**config.mk**
```make
export PLATFORM = ihp-sg13g2
export DESIGN_NAME = muldiv_unit
export DESIGN_NICKNAME = d
export VERILOG_FILES = /design/src/rtl/muldiv_unit_pkg.sv /design/src/rtl/muldiv_core.sv /design/src/rtl/muldiv_unit.sv
export SDC_FILE = /design/constraint.sdc
export NUM_CORES = 1
export LEC_CHECK = 0
export ABC_AREA = 1
export BUFFER_PORTS_ARGS = -buffer_cell sg13g2_buf_2
export CORE_ASPECT_RATIO = 0.9
export CORE_MARGIN = 25
export CORE_UTILIZATION = 49
export DETAILED_ROUTE_END_ITERATION = 10
export PLACE_DENSITY = 0.64
export SKIP_CTS_REPAIR_TIMING = 1
export SYNTH_ARGS = -nofsm -noshare
export SYNTH_HDL_FRONTEND = slang
export SYNTH_SLANG_ARGS = --single-unit
```
**constraint.sdc**
```tcl
create_clock -name clk -period 7.25 [get_ports clk]
set_clock_uncertainty 0.2 [all_clocks]
set_input_delay 0.725 -clock clk [delete_from_list [all_inputs] [get_ports clk]]
set_output_delay 0.725 -clock clk [all_outputs]
set_load 0.02 [all_outputs]
```
**src/rtl/muldiv_unit_pkg.sv**
```systemverilog
// muldiv_unit_pkg: opsel codes, flag indices, FSM states and width shared by the multi-cycle unit.
package muldiv_unit_pkg;
    localparam int W = 16;
    localparam logic [4:0] ALU_ADD = 5'd0;
    localparam logic [4:0] ALU_MUL = 5'd8;
    localparam logic [4:0] ALU_DIV = 5'd9;
    localparam logic [4:0] ALU_MOD = 5'd10;
    localparam logic [4:0] ALU_POW = 5'd11;
    localparam int ZF = 3;
    localparam int NF = 2;
    localparam int CF = 1;
    localparam int OF = 0;
    typedef enum logic [1:0] {IDLE, BUSY, DONE} state_e;
    function automatic logic is_multi(input logic [4:0] op);
        return op inside {ALU_MUL, ALU_DIV, ALU_MOD, ALU_POW};
    endfunction
endpackage

```
**src/rtl/muldiv_core.sv**
```systemverilog
// muldiv_core: one shift-add (multiply) or one restoring shift-subtract (divide) step on 2W-bit state.
module muldiv_core #(
    parameter int W = 16
) (
    input  logic                 div_i,
    input  logic [2*W-1:0]       x_i,
    input  logic [2*W-1:0]       y_i,
    input  logic                 bit_i,
    input  logic [$clog2(W)-1:0] sh_i,
    output logic [2*W-1:0]       x_o
);
    logic [2*W:0] s;
    logic [W:0]   hi;
    logic [W:0]   diff;
    // Divide state is {remainder, dividend/quotient}; the shifted-out bit keeps the trial remainder W+1 wide.
    always_comb begin
        s    = {x_i, 1'b0};
        hi   = s[2*W:W];
        diff = hi - {1'b0, y_i[W-1:0]};
        x_o  = div_i ? {(diff[W] ? hi[W-1:0] : diff[W-1:0]), s[W-1:1], !diff[W]}
                     : x_i + (bit_i ? y_i << sh_i : '0);
    end
endmodule

```
**src/rtl/muldiv_unit.sv**
```systemverilog
// muldiv_unit: multi-cycle MUL/DIV/MOD/POW beside the ALU; ready stalls the control unit while busy.
module muldiv_unit #(
    parameter int W = 16
) (
    input  logic         clk,
    input  logic         rst,
    input  logic [4:0]   opsel,
    input  logic [W-1:0] a,
    input  logic [W-1:0] b,
    output logic         ready,
    output logic [W-1:0] res,
    output logic [W-1:0] res_ext,
    output logic [3:0]   flags
);
    import muldiv_unit_pkg::*;
    localparam logic [4:0] LAST = 5'(W - 1);
    state_e         state_q, state_d;
    logic [4:0]     op_q, op_d, cnt_q, cnt_d, exp_q, exp_d, cur_op;
    logic [W-1:0]   a_q, a_d, b_q, b_d, res_q, res_d, ext_q, ext_d;
    logic [2*W-1:0] wk_q, wk_d, pacc_q, pacc_d, core_x, core_y, fin;
    logic [3:0]     flags_q, flags_d;
    logic           div_op, pow_op, load, last_it, last_mul, dz, core_bit;

    assign cur_op   = state_q == IDLE ? opsel : op_q;
    assign div_op   = cur_op inside {ALU_DIV, ALU_MOD};
    assign pow_op   = cur_op == ALU_POW;
    assign core_y   = pow_op ? pacc_q : {{W{1'b0}}, div_op ? b_q : a_q};
    assign core_bit = pow_op ? a_q[cnt_q[3:0]] : b_q[cnt_q[3:0]];
    assign last_it  = cnt_q == LAST;
    assign last_mul = !pow_op || exp_q == b_q[4:0] - 5'd1;
    assign dz       = div_op && state_q == IDLE;
    assign ready    = !rst && (state_q == DONE || (state_q == IDLE && !is_multi(opsel)));
    assign res      = res_q;
    assign res_ext  = ext_q;
    assign flags    = flags_q;

    muldiv_core #(.W(W)) u_core (
        .div_i(div_op),
        .x_i  (wk_q),
        .y_i  (core_y),
        .bit_i(core_bit),
        .sh_i (cnt_q[3:0]),
        .x_o  (core_x)
    );

    always_comb begin
        state_d = state_q;
        op_d    = op_q;
        a_d     = a_q;
        b_d     = b_q;
        wk_d    = wk_q;
        pacc_d  = pacc_q;
        cnt_d   = cnt_q;
        exp_d   = exp_q;
        res_d   = res_q;
        ext_d   = ext_q;
        flags_d = flags_q;
        load    = 1'b0;
        fin     = core_x;
        case (state_q)
            IDLE: if (is_multi(opsel)) begin
                op_d    = opsel;
                a_d     = a;
                b_d     = b;
                wk_d    = div_op ? {{W{1'b0}}, a} : '0;
                pacc_d  = (2*W)'(1);
                cnt_d   = '0;
                exp_d   = '0;
                load    = (div_op && b == '0) || (pow_op && b[4:0] == '0);
                fin     = div_op ? {a, {W{1'b1}}} : (2*W)'(1);
                state_d = load ? DONE : BUSY;
            end
            BUSY: begin
                // POW finishes one acc*a multiply every W steps, then restarts the partial product.
                wk_d    = last_it && pow_op ? '0 : core_x;
                pacc_d  = last_it && pow_op ? core_x : pacc_q;
                exp_d   = last_it && pow_op ? exp_q + 5'd1 : exp_q;
                cnt_d   = last_it ? '0 : cnt_q + 5'd1;
                load    = last_it && last_mul;
                state_d = load ? DONE : BUSY;
            end
            DONE: state_d = IDLE;
            default: state_d = IDLE;
        endcase
        if (load) begin
            res_d       = cur_op == ALU_MOD ? fin[2*W-1:W] : fin[W-1:0];
            ext_d       = cur_op == ALU_MOD ? fin[W-1:0] : fin[2*W-1:W];
            flags_d[ZF] = res_d == '0;
            flags_d[NF] = res_d[W-1];
            flags_d[CF] = div_op ? dz : ext_d != '0;
            flags_d[OF] = !div_op && ext_d != '0;
        end
    end

    always_ff @(posedge clk) begin
        if (rst) begin
            state_q <= IDLE;
            op_q    <= '0;
            a_q     <= '0;
            b_q     <= '0;
            wk_q    <= '0;
            pacc_q  <= '0;
            cnt_q   <= '0;
            exp_q   <= '0;
            res_q   <= '0;
            ext_q   <= '0;
            flags_q <= '0;
        end else begin
            state_q <= state_d;
            op_q    <= op_d;
            a_q     <= a_d;
            b_q     <= b_d;
            wk_q    <= wk_d;
            pacc_q  <= pacc_d;
            cnt_q   <= cnt_d;
            exp_q   <= exp_d;
            res_q   <= res_d;
            ext_q   <= ext_d;
            flags_q <= flags_d;
        end
    end
endmodule

```
==> impl_metrics.xml, run 1 <==
<?xml version="1.0" encoding="UTF-8"?>
<metrics>
  <group name="status">
    <metric name="result_of_the_run" unit="">finished with violations</metric>
    <metric name="failed_checks" unit="">fanout limit</metric>
  </group>
  <group name="floorplanning">
    <metric name="initial_utilization" unit="%">49.9</metric>
    <metric name="design.portCount" unit="">76</metric>
    <metric name="core.rowCount" unit="">54</metric>
    <metric name="core" unit="µm²">46800</metric>
    <metric name="die-width" unit="µm">280</metric>
    <metric name="fp.dieH" unit="µm">257</metric>
    <metric name="tapCellCount" unit="">0</metric>
    <metric name="die_area" unit="µm²">72100</metric>
  </group>
  <group name="clocking">
    <metric name="ctsRootBufferMaster" unit="">sg13g2_buf_8</metric>
    <metric name="cts_inserted_buffers" unit="">49</metric>
    <metric name="clk_pin_slew" unit="ns">0.03</metric>
    <metric name="clock_tree_from_tritoncts" unit="">built</metric>
    <metric name="worst_skew_pair.late_latency" unit="ns">0.37</metric>
    <metric name="htreeDepth" unit="">5</metric>
    <metric name="clkSinkCount" unit="">148</metric>
    <metric name="cts_max_path_buffers" unit="">3</metric>
  </group>
  <group name="setup_path">
    <metric name="crit_path_max_incr_delay" unit="ns">0.22</metric>
    <metric name="regToRegSetupSlack" unit="ns">1.99</metric>
    <metric name="crit_type" unit="">input port to flip-flop</metric>
    <metric name="cp-end-kind" unit="">flip-flop</metric>
    <metric name="crit_path_top_delay_cell" unit="">sg13g2_o21ai_1</metric>
    <metric name="worst-path-max-fanout" unit="">8</metric>
    <metric name="worst_path_dominant_cell_family" unit="">simple AND/OR/NAND/NOR gates</metric>
    <metric name="critical_path_buf_inv_count" unit="">6</metric>
    <metric name="crit_required" unit="ns">7.30</metric>
    <metric name="setup.worst_path.start_class" unit="">input port</metric>
    <metric name="arrival" unit="ns">5.34</metric>
    <metric name="worst_path_most_repeated_cell" unit="">sg13g2_nand2_2</metric>
  </group>
  <group name="power_and_ir_drop">
    <metric name="power.share.sequential" unit="%">47.8</metric>
    <metric name="powerDensity" unit="nW/µm²">93.7</metric>
    <metric name="power_frac_clock" unit="%">40.9</metric>
    <metric name="peakVddDrop" unit="µV">6090</metric>
    <metric name="internal_power" unit="W">0.00187</metric>
    <metric name="total_power" unit="W">0.00238</metric>
    <metric name="p_switching" unit="W">0.000503</metric>
    <metric name="power_leakage" unit="nW">1440</metric>
    <metric name="swShare" unit="%">21.2</metric>
    <metric name="pwr-share-comb" unit="%">11.3</metric>
  </group>
  <group name="synth">
    <metric name="synthDominantAreaCellType" unit="">sg13g2_dfrbpq_1</metric>
    <metric name="seq_area_frac_synth" unit="%">31.0</metric>
    <metric name="synth_cells" unit="">1895</metric>
    <metric name="syn_avg_cell_area" unit="µm²">12.3</metric>
    <metric name="postSynth.topFlopCell" unit="">sg13g2_dfrbpq_1</metric>
    <metric name="yosys_register_bits" unit="">148</metric>
    <metric name="netlist_area" unit="µm²">23400</metric>
    <metric name="synth_top_area_share" unit="%">31.0</metric>
    <metric name="synth_cell_type_count" unit="">39</metric>
    <metric name="yosys-top-cells-area" unit="">sg13g2_dfrbpq_1 31%, sg13g2_nand2_1 12%, sg13g2_a21oi_1 9.3%, sg13g2_o21ai_1 6.8%, sg13g2_nand3_1 5.3%</metric>
    <metric name="synth.yosys.warnings" unit="">1</metric>
  </group>
  <group name="detailed_routing">
    <metric name="detail_route.iter0.violations" unit="">823</metric>
    <metric name="num_vias" unit="">13000</metric>
    <metric name="drc" unit="">0</metric>
    <metric name="avgViaCountPerCell" unit="">5.98</metric>
    <metric name="route.detailed.wl_per_inst" unit="µm">26.5</metric>
    <metric name="firstDrtPassIters" unit="">5</metric>
    <metric name="drt.antenna.violating_nets" unit="">0</metric>
    <metric name="routed_wl" unit="mm">57.7</metric>
  </group>
  <group name="sta">
    <metric name="worst_pin_slew" unit="ns">0.588</metric>
    <metric name="clock.fmax" unit="MHz">189</metric>
    <metric name="maxSlewHeadroom" unit="%">76.6</metric>
    <metric name="fanout_violations" unit="">1</metric>
    <metric name="report.final.setup_viol" unit="">0</metric>
    <metric name="fin_ws" unit="ns">1.96</metric>
    <metric name="fin_setup_tns" unit="ns">0</metric>
    <metric name="min_period" unit="ns">5.29</metric>
    <metric name="grt_setup_unrepaired" unit="">no</metric>
    <metric name="report.final.hold_viol_count" unit="">0</metric>
    <metric name="drv_slew" unit="">0</metric>
    <metric name="layout_worst_path_cycle_share" unit="%">72.9</metric>
  </group>
  <group name="grt">
    <metric name="grt_pass1_wl" unit="mm">87.5</metric>
    <metric name="number_of_antenna_violations_at_the_first_check_in_global_routing" unit="">0</metric>
    <metric name="grt_start_max_net_pins" unit="">17</metric>
    <metric name="grt_util_all_layers" unit="%">10.5</metric>
    <metric name="via_count_of_the_first_global_routing_pass" unit="">12800</metric>
    <metric name="grt-ovfl-total" unit="">0</metric>
  </group>
  <group name="finish">
    <metric name="final_cell_area" unit="µm²">25300</metric>
    <metric name="areaGrowthSynthToFinish" unit="%">8.35</metric>
    <metric name="layout-drive-gt1-share" unit="%">12.7</metric>
    <metric name="n_antenna_cell" unit="">0</metric>
    <metric name="final_nets" unit="">2211</metric>
  </group>
  <group name="hold_path">
    <metric name="worstHoldPathType" unit="">flip-flop to flip-flop</metric>
  </group>
  <group name="placement">
    <metric name="preCtsSetupSlack" unit="ns">1.73</metric>
    <metric name="io_buffers" unit="">75</metric>
    <metric name="routabilityCongestion" unit="">0.519</metric>
    <metric name="dp_hpwl" unit="mm">48.0</metric>
    <metric name="post_dp_cell_area" unit="µm²">23800</metric>
  </group>
  <group name="job">
    <metric name="max-cap-violations" unit="">0</metric>
  </group>
</metrics>
## worst reg2reg max path: cells and delay by family, from the launching register on
kind / cells / stage delay [ns]
buffers and inverters: 5 / 0.65
AO/OA/AOI/OAI: 6 / 0.77
flip-flops: 1 / 0.20
AND/OR/NAND/NOR: 38 / 3.34
## Yosys cell counts, types with 27 or more instances
cell type / instances
sg13g2_nor2b_1: 28
sg13g2_nand3_1: 136
sg13g2_inv_1: 170
sg13g2_nand2_2: 88
sg13g2_o21ai_1: 175
sg13g2_nor2_1: 123
sg13g2_buf_8: 32
sg13g2_a21oi_1: 241
sg13g2_nand2_1: 401
sg13g2_nand2b_1: 61
sg13g2_dfrbpq_1: 148
sg13g2_xnor2_1: 27
sg13g2_buf_1: 76
## state kept, by name, summed over array words and instances (netlist names)
name and flops:
wk_q 32, res 15, exp_q 5, res_ext 16
state_q 2, a_q 16, b_q 16, cnt_q 5
flags 4, pacc_q 32, op_q 5
## routing by layer
layer   wire length [µm]  up-vias  track usage, %
Metal1                 -     6662               -
Metal2             27100     5964            24.0
Metal3             28000      402            18.2
Metal4              2570       10           0.323
Metal5               125        -               0
## kinds of logic (layout without fill, tap and decap cells)
| family | after synthesis | count (layout) | share of synthesized area (%) |
|---|---|---|---|
| and+or+nand+nor | 913 | 913 | 32.6 |
| other | 1 | 148 | 0.0310 |
| xor gates and xnor gates | 35 | 35 | 2.17 |
| AOI/OAI and AO/OA | 461 | 461 | 18.6 |
| DFF | 148 | 148 | 31.0 |
| buffers and inverters | 330 | 470 | 15.0 |
| muxes | 7 | 7 | 0.558 |
## per-stage QoR
| stage | cells | hold WS, ns | utilization [%] |
|---|---|---|---|
| 6_report | 2182 | 0.0701 | 54.1 |
| 3_3_place_gp | 2121 | 0.0666 | 50.8 |
| 5_1_grt | 2182 | 0.0932 | 54.1 |
| 4_1_cts | 2182 | 0.0767 | 54.1 |
| 2_1_floorplan | 2042 | 0.0538 | - |
| 3_5_place_dp | 2121 | 0.0688 | 50.8 |
## cell usage in the layout, fill, tap and decap left out, types with 3 or more instances in the layout
master,instances
sg13g2_buf_8,33
sg13g2_nand4_1,4
sg13g2_xor2_1,8
sg13g2_tiehi,148
sg13g2_nor2_1,123
sg13g2_a21o_1,7
sg13g2_inv_2,16
sg13g2_nor3_1,17
sg13g2_and3_1,3
sg13g2_mux2_1,5
sg13g2_xnor2_1,27
sg13g2_buf_2,75
sg13g2_nor2b_2,9
sg13g2_nor2b_1,28
sg13g2_a22oi_1,15
sg13g2_nor4_1,3
sg13g2_a221oi_1,16
sg13g2_buf_16,16
sg13g2_nor2_2,17
sg13g2_buf_1,143
sg13g2_nand2_1,401
sg13g2_and2_1,13
sg13g2_nand2b_1,61
sg13g2_o21ai_1,175
sg13g2_inv_4,3
sg13g2_nand2_2,88
sg13g2_dfrbpq_1,148
sg13g2_a21oi_1,241
sg13g2_nand2b_2,4
sg13g2_inv_1,182
sg13g2_a21oi_2,7
sg13g2_nand3_1,136
## worst paths after layout
check                                start        to  cells after the start
worst max-delay path              opsel[1]  flags[3]                     50
worst max register to register  state_q[1]  flags[3]                     49
worst min-delay path               op_q[2]   op_q[2]                      2
worst min register to register     op_q[2]   op_q[2]                      2
## final cells by class
type	instances	area (µm²)
Clock buffer	49	1500
Clock inverter	12	65.3
Fill cell	2837	21500
Inverter	191	1110
Multi-Input combinational cell	1416	12600
Sequential cell	148	7250
Tie cell	148	1070
Timing Repair Buffer	218	1720
## power groups by stage
stage                     Combinational (W)  Sequential (W)  Clock (W)
after floorplan                    0.000218         0.00114          0
after global placement             0.000261         0.00114          0
after detailed placement           0.000263         0.00114          0
after CTS                          0.000264         0.00113   0.000977
after global routing               0.000299         0.00114    0.00102
final                              0.000269         0.00113   0.000971
Note: power is estimated with default switching activity, not from simulation.
==> run 2: changes to the inputs <==
--- a/config.mk
+++ b/config.mk
@@ -11,7 +11,7 @@
 export CORE_MARGIN = 25
 export CORE_UTILIZATION = 49
 export DETAILED_ROUTE_END_ITERATION = 10
-export PLACE_DENSITY = 0.64
+export PLACE_DENSITY = 0.66
 export SKIP_CTS_REPAIR_TIMING = 1
 export SYNTH_ARGS = -nofsm -noshare
 export SYNTH_HDL_FRONTEND = slang
==> constraint.sdc (replaced) <==
create_clock -name clk -period 4.7 [get_ports clk]
set_clock_uncertainty 0.2 [all_clocks]
set_input_delay 0.47 -clock clk [delete_from_list [all_inputs] [get_ports clk]]
set_output_delay 0.47 -clock clk [all_outputs]
set_load 0.02 [all_outputs]
==> run 2 against run 1 <==
- the run ends with fanout limit, setup timing unresolved
- sequential power increased by 55%
- setup slack got worse by 2.1 ns
- sequential cell count unchanged
- critical path type is now flip-flop to flip-flop
- highest routed layer unchanged
==> impl_metrics.xml, run 2 (same netlist as run 1, synthesis figures left out) <==
<?xml version="1.0" encoding="UTF-8"?>
<metrics>
  <group name="job">
    <metric name="max-cap-violations" unit="">0</metric>
  </group>
  <group name="sta">
    <metric name="maxSlewHeadroom" unit="%">77.8</metric>
    <metric name="fanout_violations" unit="">1</metric>
    <metric name="report.final.setup_viol" unit="">4</metric>
    <metric name="grt_setup_unrepaired" unit="">yes</metric>
    <metric name="min_period" unit="ns">4.80</metric>
    <metric name="drv_slew" unit="">0</metric>
    <metric name="report.final.hold_viol_count" unit="">0</metric>
    <metric name="fin_setup_tns" unit="ns">-0.306</metric>
    <metric name="fin_ws" unit="ns">-0.104</metric>
    <metric name="layout_worst_path_cycle_share" unit="%">102</metric>
    <metric name="worst_pin_slew" unit="ns">0.557</metric>
    <metric name="clock.fmax" unit="MHz">208</metric>
  </group>
  <group name="grt">
    <metric name="grt_util_all_layers" unit="%">10.9</metric>
    <metric name="use_metal2" unit="%">24.5</metric>
    <metric name="globalRoutemetal3Util" unit="%">19.2</metric>
    <metric name="grt_start_max_net_pins" unit="">17</metric>
    <metric name="grt-ovfl-total" unit="">0</metric>
    <metric name="via_count_of_the_first_global_routing_pass" unit="">13700</metric>
    <metric name="grt_use_metal4" unit="%">0.269</metric>
    <metric name="number_of_antenna_violations_at_the_first_check_in_global_routing" unit="">0</metric>
    <metric name="grt_pass1_wl" unit="mm">90.6</metric>
    <metric name="gr-max-usage-layer" unit="">Metal2</metric>
  </group>
  <group name="finish">
    <metric name="fillcell_total" unit="">2727</metric>
    <metric name="post_layout_nonfiller_instances" unit="">2473</metric>
    <metric name="final_cell_area" unit="µm²">27800</metric>
    <metric name="layout-drive-gt1-share" unit="%">14.2</metric>
    <metric name="layout.cells.most_common_list" unit="">403 x sg13g2_buf_1, 380 x sg13g2_nand2_1, 232 x sg13g2_a21oi_1</metric>
    <metric name="n_antenna_cell" unit="">0</metric>
    <metric name="finalCoreUtilization" unit="%">59.4</metric>
    <metric name="commonest_non_fill_non_tap_cell_in_the_layout" unit="">sg13g2_buf_1</metric>
    <metric name="areaGrowthSynthToFinish" unit="%">19.0</metric>
    <metric name="final_nets" unit="">2502</metric>
    <metric name="top_regs" unit="">pacc_q x32, wk_q x32</metric>
  </group>
  <group name="detailed_routing">
    <metric name="drc" unit="">0</metric>
    <metric name="detail_route.iter0.violations" unit="">1017</metric>
    <metric name="wl_metal4" unit="mm">3.30</metric>
    <metric name="route.metal3.wl" unit="mm">29.3</metric>
    <metric name="num_vias" unit="">14400</metric>
    <metric name="drt-metal2-wl" unit="mm">28.9</metric>
    <metric name="drt.antenna.violating_nets" unit="">0</metric>
    <metric name="route.detailed.wl_per_inst" unit="µm">24.9</metric>
    <metric name="routed_wl" unit="mm">61.6</metric>
    <metric name="firstDrtPassIters" unit="">5</metric>
    <metric name="avgViaCountPerCell" unit="">5.81</metric>
  </group>
  <group name="status">
    <metric name="failed_checks" unit="">fanout limit, setup timing</metric>
    <metric name="result_of_the_run" unit="">finished with violations</metric>
  </group>
  <group name="floorplanning">
    <metric name="die_area" unit="µm²">72100</metric>
    <metric name="initial_utilization" unit="%">49.9</metric>
    <metric name="design.portCount" unit="">76</metric>
    <metric name="fp.dieH" unit="µm">257</metric>
    <metric name="core" unit="µm²">46800</metric>
    <metric name="core.rowCount" unit="">54</metric>
    <metric name="tapCellCount" unit="">0</metric>
    <metric name="die-width" unit="µm">280</metric>
  </group>
  <group name="setup_path">
    <metric name="crit_path_top_delay_cell" unit="">sg13g2_dfrbpq_2</metric>
    <metric name="critical_path_buf_inv_count" unit="">34</metric>
    <metric name="crit_path_max_incr_delay" unit="ns">0.18</metric>
    <metric name="worst_path_most_repeated_cell" unit="">sg13g2_buf_1</metric>
    <metric name="cp-end-kind" unit="">flip-flop</metric>
    <metric name="setup.worst_path.start_class" unit="">flip-flop</metric>
    <metric name="worst_path_dominant_cell_family" unit="">buffers and inverters</metric>
    <metric name="worst-path-max-fanout" unit="">7</metric>
    <metric name="arrival" unit="ns">4.86</metric>
    <metric name="crit_required" unit="ns">4.75</metric>
    <metric name="crit_type" unit="">flip-flop to flip-flop</metric>
  </group>
  <group name="power_and_ir_drop">
    <metric name="swShare" unit="%">22.1</metric>
    <metric name="power_frac_clock" unit="%">39.9</metric>
    <metric name="peakVddDrop" unit="µV">4070</metric>
    <metric name="power.share.sequential" unit="%">46.1</metric>
    <metric name="powerDensity" unit="nW/µm²">136</metric>
    <metric name="power_leakage" unit="nW">1310</metric>
    <metric name="pwr-share-comb" unit="%">14.0</metric>
    <metric name="p_switching" unit="W">0.000840</metric>
    <metric name="total_power" unit="W">0.00380</metric>
    <metric name="internal_power" unit="W">0.00296</metric>
  </group>
  <group name="clocking">
    <metric name="worst_skew_pair.late_latency" unit="ns">0.38</metric>
    <metric name="cts_inserted_buffers" unit="">49</metric>
    <metric name="htreeDepth" unit="">5</metric>
    <metric name="clock_tree_from_tritoncts" unit="">built</metric>
    <metric name="ctsRootBufferMaster" unit="">sg13g2_buf_8</metric>
    <metric name="clk_pin_slew" unit="ns">0.03</metric>
    <metric name="cts_max_path_buffers" unit="">3</metric>
    <metric name="clkSinkCount" unit="">148</metric>
  </group>
  <group name="placement">
    <metric name="io_buffers" unit="">75</metric>
    <metric name="dp_hpwl" unit="mm">49.4</metric>
    <metric name="post_dp_cell_area" unit="µm²">25400</metric>
    <metric name="placed_cells" unit="">2335</metric>
    <metric name="routabilityCongestion" unit="">0.532</metric>
  </group>
  <group name="hold_path">
    <metric name="worstHoldPathType" unit="">input port to flip-flop</metric>
  </group>
</metrics>
-- run 2: final timing paths --
kind / from / to / slack, ns / depth (start not counted)
max reg2reg: state_q[0] / flags[3] / -0.10 / 54
min reg2reg: op_q[2] / op_q[2] / 0.07 / 2
min: b[4] / b_q[4] / 0.07 / 3
max: state_q[0] / flags[3] / -0.10 / 54
-- run 2: power by group through the flow --
stage | clock [W] | combinational, W | sequential, W
2_1_floorplan | 0 | 0.000336 | 0.00176
3_3_place_gp | 0 | 0.000464 | 0.00176
3_5_place_dp | 0 | 0.000469 | 0.00176
4_1_cts | 0.00152 | 0.000473 | 0.00175
5_1_grt | 0.00158 | 0.000579 | 0.00175
6_report | 0.00152 | 0.000530 | 0.00175
-- run 2: metal layers --
metal / part of all wire, % / up-vias
Metal3: 47 / 605
Metal2: 47 / 6501
Metal1: - / 7232
Metal4: 5.4 / 22
Metal5: 0.32 / -
-- run 2: layout make-up --
| cell class | instances | area [µm²] | share of cell area, % |
|---|---|---|---|
| Timing Repair Buffer | 509 | 4030 | 14.5 |
| Multi-Input combinational cell | 1416 | 12800 | 46.0 |
| Clock buffer | 49 | 1500 | 5.40 |
| Clock inverter | 12 | 65.3 | 0.235 |
| Tie cell | 148 | 1070 | 3.86 |
| Inverter | 191 | 1110 | 4.00 |
| Sequential cell | 148 | 7250 | 26.1 |
-- run 2: stage by stage --
| step | hold slack (ns) | setup slack, ns |
|---|---|---|
| after detailed placement | 0.0699 | -0.240 |
| after floorplan | 0.0538 | 0.350 |
| final | 0.0700 | -0.104 |
| after CTS | 0.0408 | -0.0762 |
| after global routing | 0.0441 | -0.420 |
| after global placement | 0.0675 | -0.150 |
-- run 2: tightest hold or removal path: stages --
cell            delay [ns]
sg13g2_buf_2          0.06
sg13g2_inv_1          0.03
sg13g2_a21oi_1        0.05
==> run 3: changes to the inputs <==
--- a/config.mk
+++ b/config.mk
@@ -12,6 +12,7 @@
 export CORE_UTILIZATION = 49
 export DETAILED_ROUTE_END_ITERATION = 10
 export PLACE_DENSITY = 0.66
+export RECOVER_POWER = 25
 export SKIP_CTS_REPAIR_TIMING = 1
 export SYNTH_ARGS = -nofsm -noshare
 export SYNTH_HDL_FRONTEND = slang
==> run 3 against run 2 <==
- the run still ends with fanout limit, setup timing unresolved
- core utilization is 0.14 points lower
- first-iteration DRC count fell by 2.4%
- via count grew 0.18%
- routed wire length shrank 0.14%
- register-to-register slack barely moved
- worst hold slack barely moved
- global-route usage is the same
- sequential share of layout area up 0.061 points
- non-clock buffer count unchanged
- final cell count is the same
- sequential cell count stayed put
- setup slack lost 0.0058 ns
- largest cell class unchanged
- highest routed layer unchanged
==> impl_metrics.xml, run 3 (same netlist as run 1, synthesis figures left out) <==
<?xml version="1.0" encoding="UTF-8"?>
<metrics>
  <group name="status">
    <metric name="result_of_the_run" unit="">finished with violations</metric>
    <metric name="failed_checks" unit="">fanout limit, setup timing</metric>
  </group>
  <group name="sta">
    <metric name="report.final.hold_viol_count" unit="">0</metric>
    <metric name="clock.fmax" unit="MHz">208</metric>
    <metric name="report.final.setup_viol" unit="">4</metric>
    <metric name="drv_slew" unit="">0</metric>
    <metric name="fin_setup_tns" unit="ns">-0.347</metric>
    <metric name="fin_ws" unit="ns">-0.109</metric>
    <metric name="min_period" unit="ns">4.81</metric>
    <metric name="fanout_violations" unit="">1</metric>
    <metric name="grt_setup_unrepaired" unit="">yes</metric>
    <metric name="worst_pin_slew" unit="ns">0.575</metric>
    <metric name="maxSlewHeadroom" unit="%">77.1</metric>
    <metric name="layout_worst_path_cycle_share" unit="%">102</metric>
  </group>
  <group name="grt">
    <metric name="grt_start_max_net_pins" unit="">17</metric>
    <metric name="grt_util_all_layers" unit="%">10.9</metric>
    <metric name="grt-ovfl-total" unit="">0</metric>
    <metric name="number_of_antenna_violations_at_the_first_check_in_global_routing" unit="">0</metric>
    <metric name="grt_pass1_wl" unit="mm">90.6</metric>
    <metric name="via_count_of_the_first_global_routing_pass" unit="">13700</metric>
  </group>
  <group name="setup_path">
    <metric name="worst_r2r_startpoint" unit="">state_q[0]</metric>
    <metric name="cp-end-kind" unit="">flip-flop</metric>
    <metric name="setup.worst_path.start_class" unit="">flip-flop</metric>
    <metric name="crit_type" unit="">flip-flop to flip-flop</metric>
    <metric name="crit_path_max_incr_delay" unit="ns">0.18</metric>
    <metric name="worst-path-max-fanout" unit="">7</metric>
    <metric name="worst_path_most_repeated_cell" unit="">sg13g2_buf_1</metric>
    <metric name="crit_required" unit="ns">4.75</metric>
    <metric name="r2r_end" unit="">flags[3]</metric>
    <metric name="crit_path_top_delay_cell" unit="">sg13g2_dfrbpq_2</metric>
    <metric name="regToRegSetupSlack" unit="ns">-0.11</metric>
    <metric name="timing.critical_path.from" unit="">state_q[0]</metric>
    <metric name="arrival" unit="ns">4.86</metric>
    <metric name="rr_worst_depth" unit="">54</metric>
  </group>
  <group name="clocking">
    <metric name="worst_skew_pair.late_latency" unit="ns">0.38</metric>
    <metric name="cts_inserted_buffers" unit="">49</metric>
    <metric name="clk_pin_slew" unit="ns">0.03</metric>
    <metric name="cts_max_path_buffers" unit="">3</metric>
    <metric name="ctsRootBufferMaster" unit="">sg13g2_buf_8</metric>
    <metric name="clock_tree_from_tritoncts" unit="">built</metric>
    <metric name="htreeDepth" unit="">5</metric>
    <metric name="clkSinkCount" unit="">148</metric>
  </group>
  <group name="floorplanning">
    <metric name="die_area" unit="µm²">72100</metric>
    <metric name="tapCellCount" unit="">0</metric>
    <metric name="design.portCount" unit="">76</metric>
    <metric name="core.rowCount" unit="">54</metric>
    <metric name="core" unit="µm²">46800</metric>
    <metric name="fp.dieH" unit="µm">257</metric>
    <metric name="die-width" unit="µm">280</metric>
    <metric name="initial_utilization" unit="%">49.9</metric>
  </group>
  <group name="finish">
    <metric name="final_nets" unit="">2502</metric>
    <metric name="layout-drive-gt1-share" unit="%">12.8</metric>
    <metric name="finalCoreUtilization" unit="%">59.3</metric>
    <metric name="fillcell_total" unit="">2743</metric>
    <metric name="top_regs" unit="">pacc_q x32, wk_q x32</metric>
    <metric name="commonest_non_fill_non_tap_cell_in_the_layout" unit="">sg13g2_buf_1</metric>
    <metric name="layout.cells.most_common_list" unit="">439 x sg13g2_buf_1, 380 x sg13g2_nand2_1, 232 x sg13g2_a21oi_1</metric>
    <metric name="n_antenna_cell" unit="">0</metric>
    <metric name="areaGrowthSynthToFinish" unit="%">18.7</metric>
  </group>
  <group name="detailed_routing">
    <metric name="routed_wl" unit="mm">61.5</metric>
    <metric name="avgViaCountPerCell" unit="">5.82</metric>
    <metric name="route.detailed.wl_per_inst" unit="µm">24.9</metric>
    <metric name="num_vias" unit="">14400</metric>
    <metric name="firstDrtPassIters" unit="">4</metric>
    <metric name="detail_route.iter0.violations" unit="">993</metric>
    <metric name="drc" unit="">0</metric>
    <metric name="drt.antenna.violating_nets" unit="">0</metric>
  </group>
  <group name="placement">
    <metric name="routabilityCongestion" unit="">0.532</metric>
    <metric name="dp_hpwl" unit="mm">49.4</metric>
    <metric name="io_buffers" unit="">75</metric>
  </group>
  <group name="hold_path">
    <metric name="timing.hold.worst_endpoint" unit="">b_q[4]</metric>
    <metric name="min_from" unit="">b[4]</metric>
    <metric name="worstHoldPathType" unit="">input port to flip-flop</metric>
    <metric name="hold-path-cell-count" unit="">3</metric>
  </group>
  <group name="job">
    <metric name="max-cap-violations" unit="">0</metric>
  </group>
  <group name="power_and_ir_drop">
    <metric name="peakVddDrop" unit="µV">4070</metric>
    <metric name="total_power" unit="W">0.00380</metric>
    <metric name="powerDensity" unit="nW/µm²">137</metric>
    <metric name="power_leakage" unit="nW">1310</metric>
  </group>
</metrics>
==> run 3: report_power, final <==
part           switching [W]  total, W  internal (W)
clock               0.000501   0.00152       0.00102
combinational       0.000331  0.000530      0.000198
sequential         0.0000104   0.00175       0.00174
total               0.000843   0.00380       0.00296
==> run 3: area by class of cell <==
type	instances	area, µm²	area share (%)
Multi-Input combinational cell	1416	12800	46.1
Sequential cell	148	7250	26.1
Timing Repair Buffer	509	3970	14.3
Clock buffer	49	1500	5.42
Inverter	191	1110	4.01
Tie cell	148	1070	3.87
Clock inverter	12	65.3	0.235
==> run 3: critical path, delay by kind of cell, from the launching register on <==
kind | cells | cell delay, ns
flops | 1 | 0.18
compound gates | 4 | 0.40
buf+inv | 34 | 2.49
simple gates | 16 | 1.42
==> run 3: per-stage QoR <==
stage                     setup WS (ns)  instances  cell area, µm²  hold WS [ns]
after global routing             -0.420       2473           27800        0.0441
after detailed placement         -0.240       2335           25400        0.0699
after global placement           -0.150       2335           25400        0.0675
after floorplan                   0.350       2042           24500        0.0538
after CTS                       -0.0762       2396           27000        0.0408
final                            -0.109       2473           27800        0.0700
==> run 3: per-layer routing <==
metal / share of wire (%) / wire (µm) / global-route usage, % / vias to the layer above
Metal5: 0.14 / 87 / 0 / -
Metal4: 5.2 / 3190 / 0.269 / 16
Metal3: 48 / 29400 / 19.2 / 592
Metal2: 47 / 28800 / 24.5 / 6547
Metal1: - / - / - / 7231
==> run 3: worst max-delay path by stage <==
| stage | to | cells after the start |
|---|---|---|
| detailed placement | flags[1] | 53 |
| floorplan | flags[0] | 55 |
| CTS | flags[1] | 49 |
| finish | flags[3] | 54 |
| global route | flags[3] | 54 |
| global placement | flags[0] | 52 |
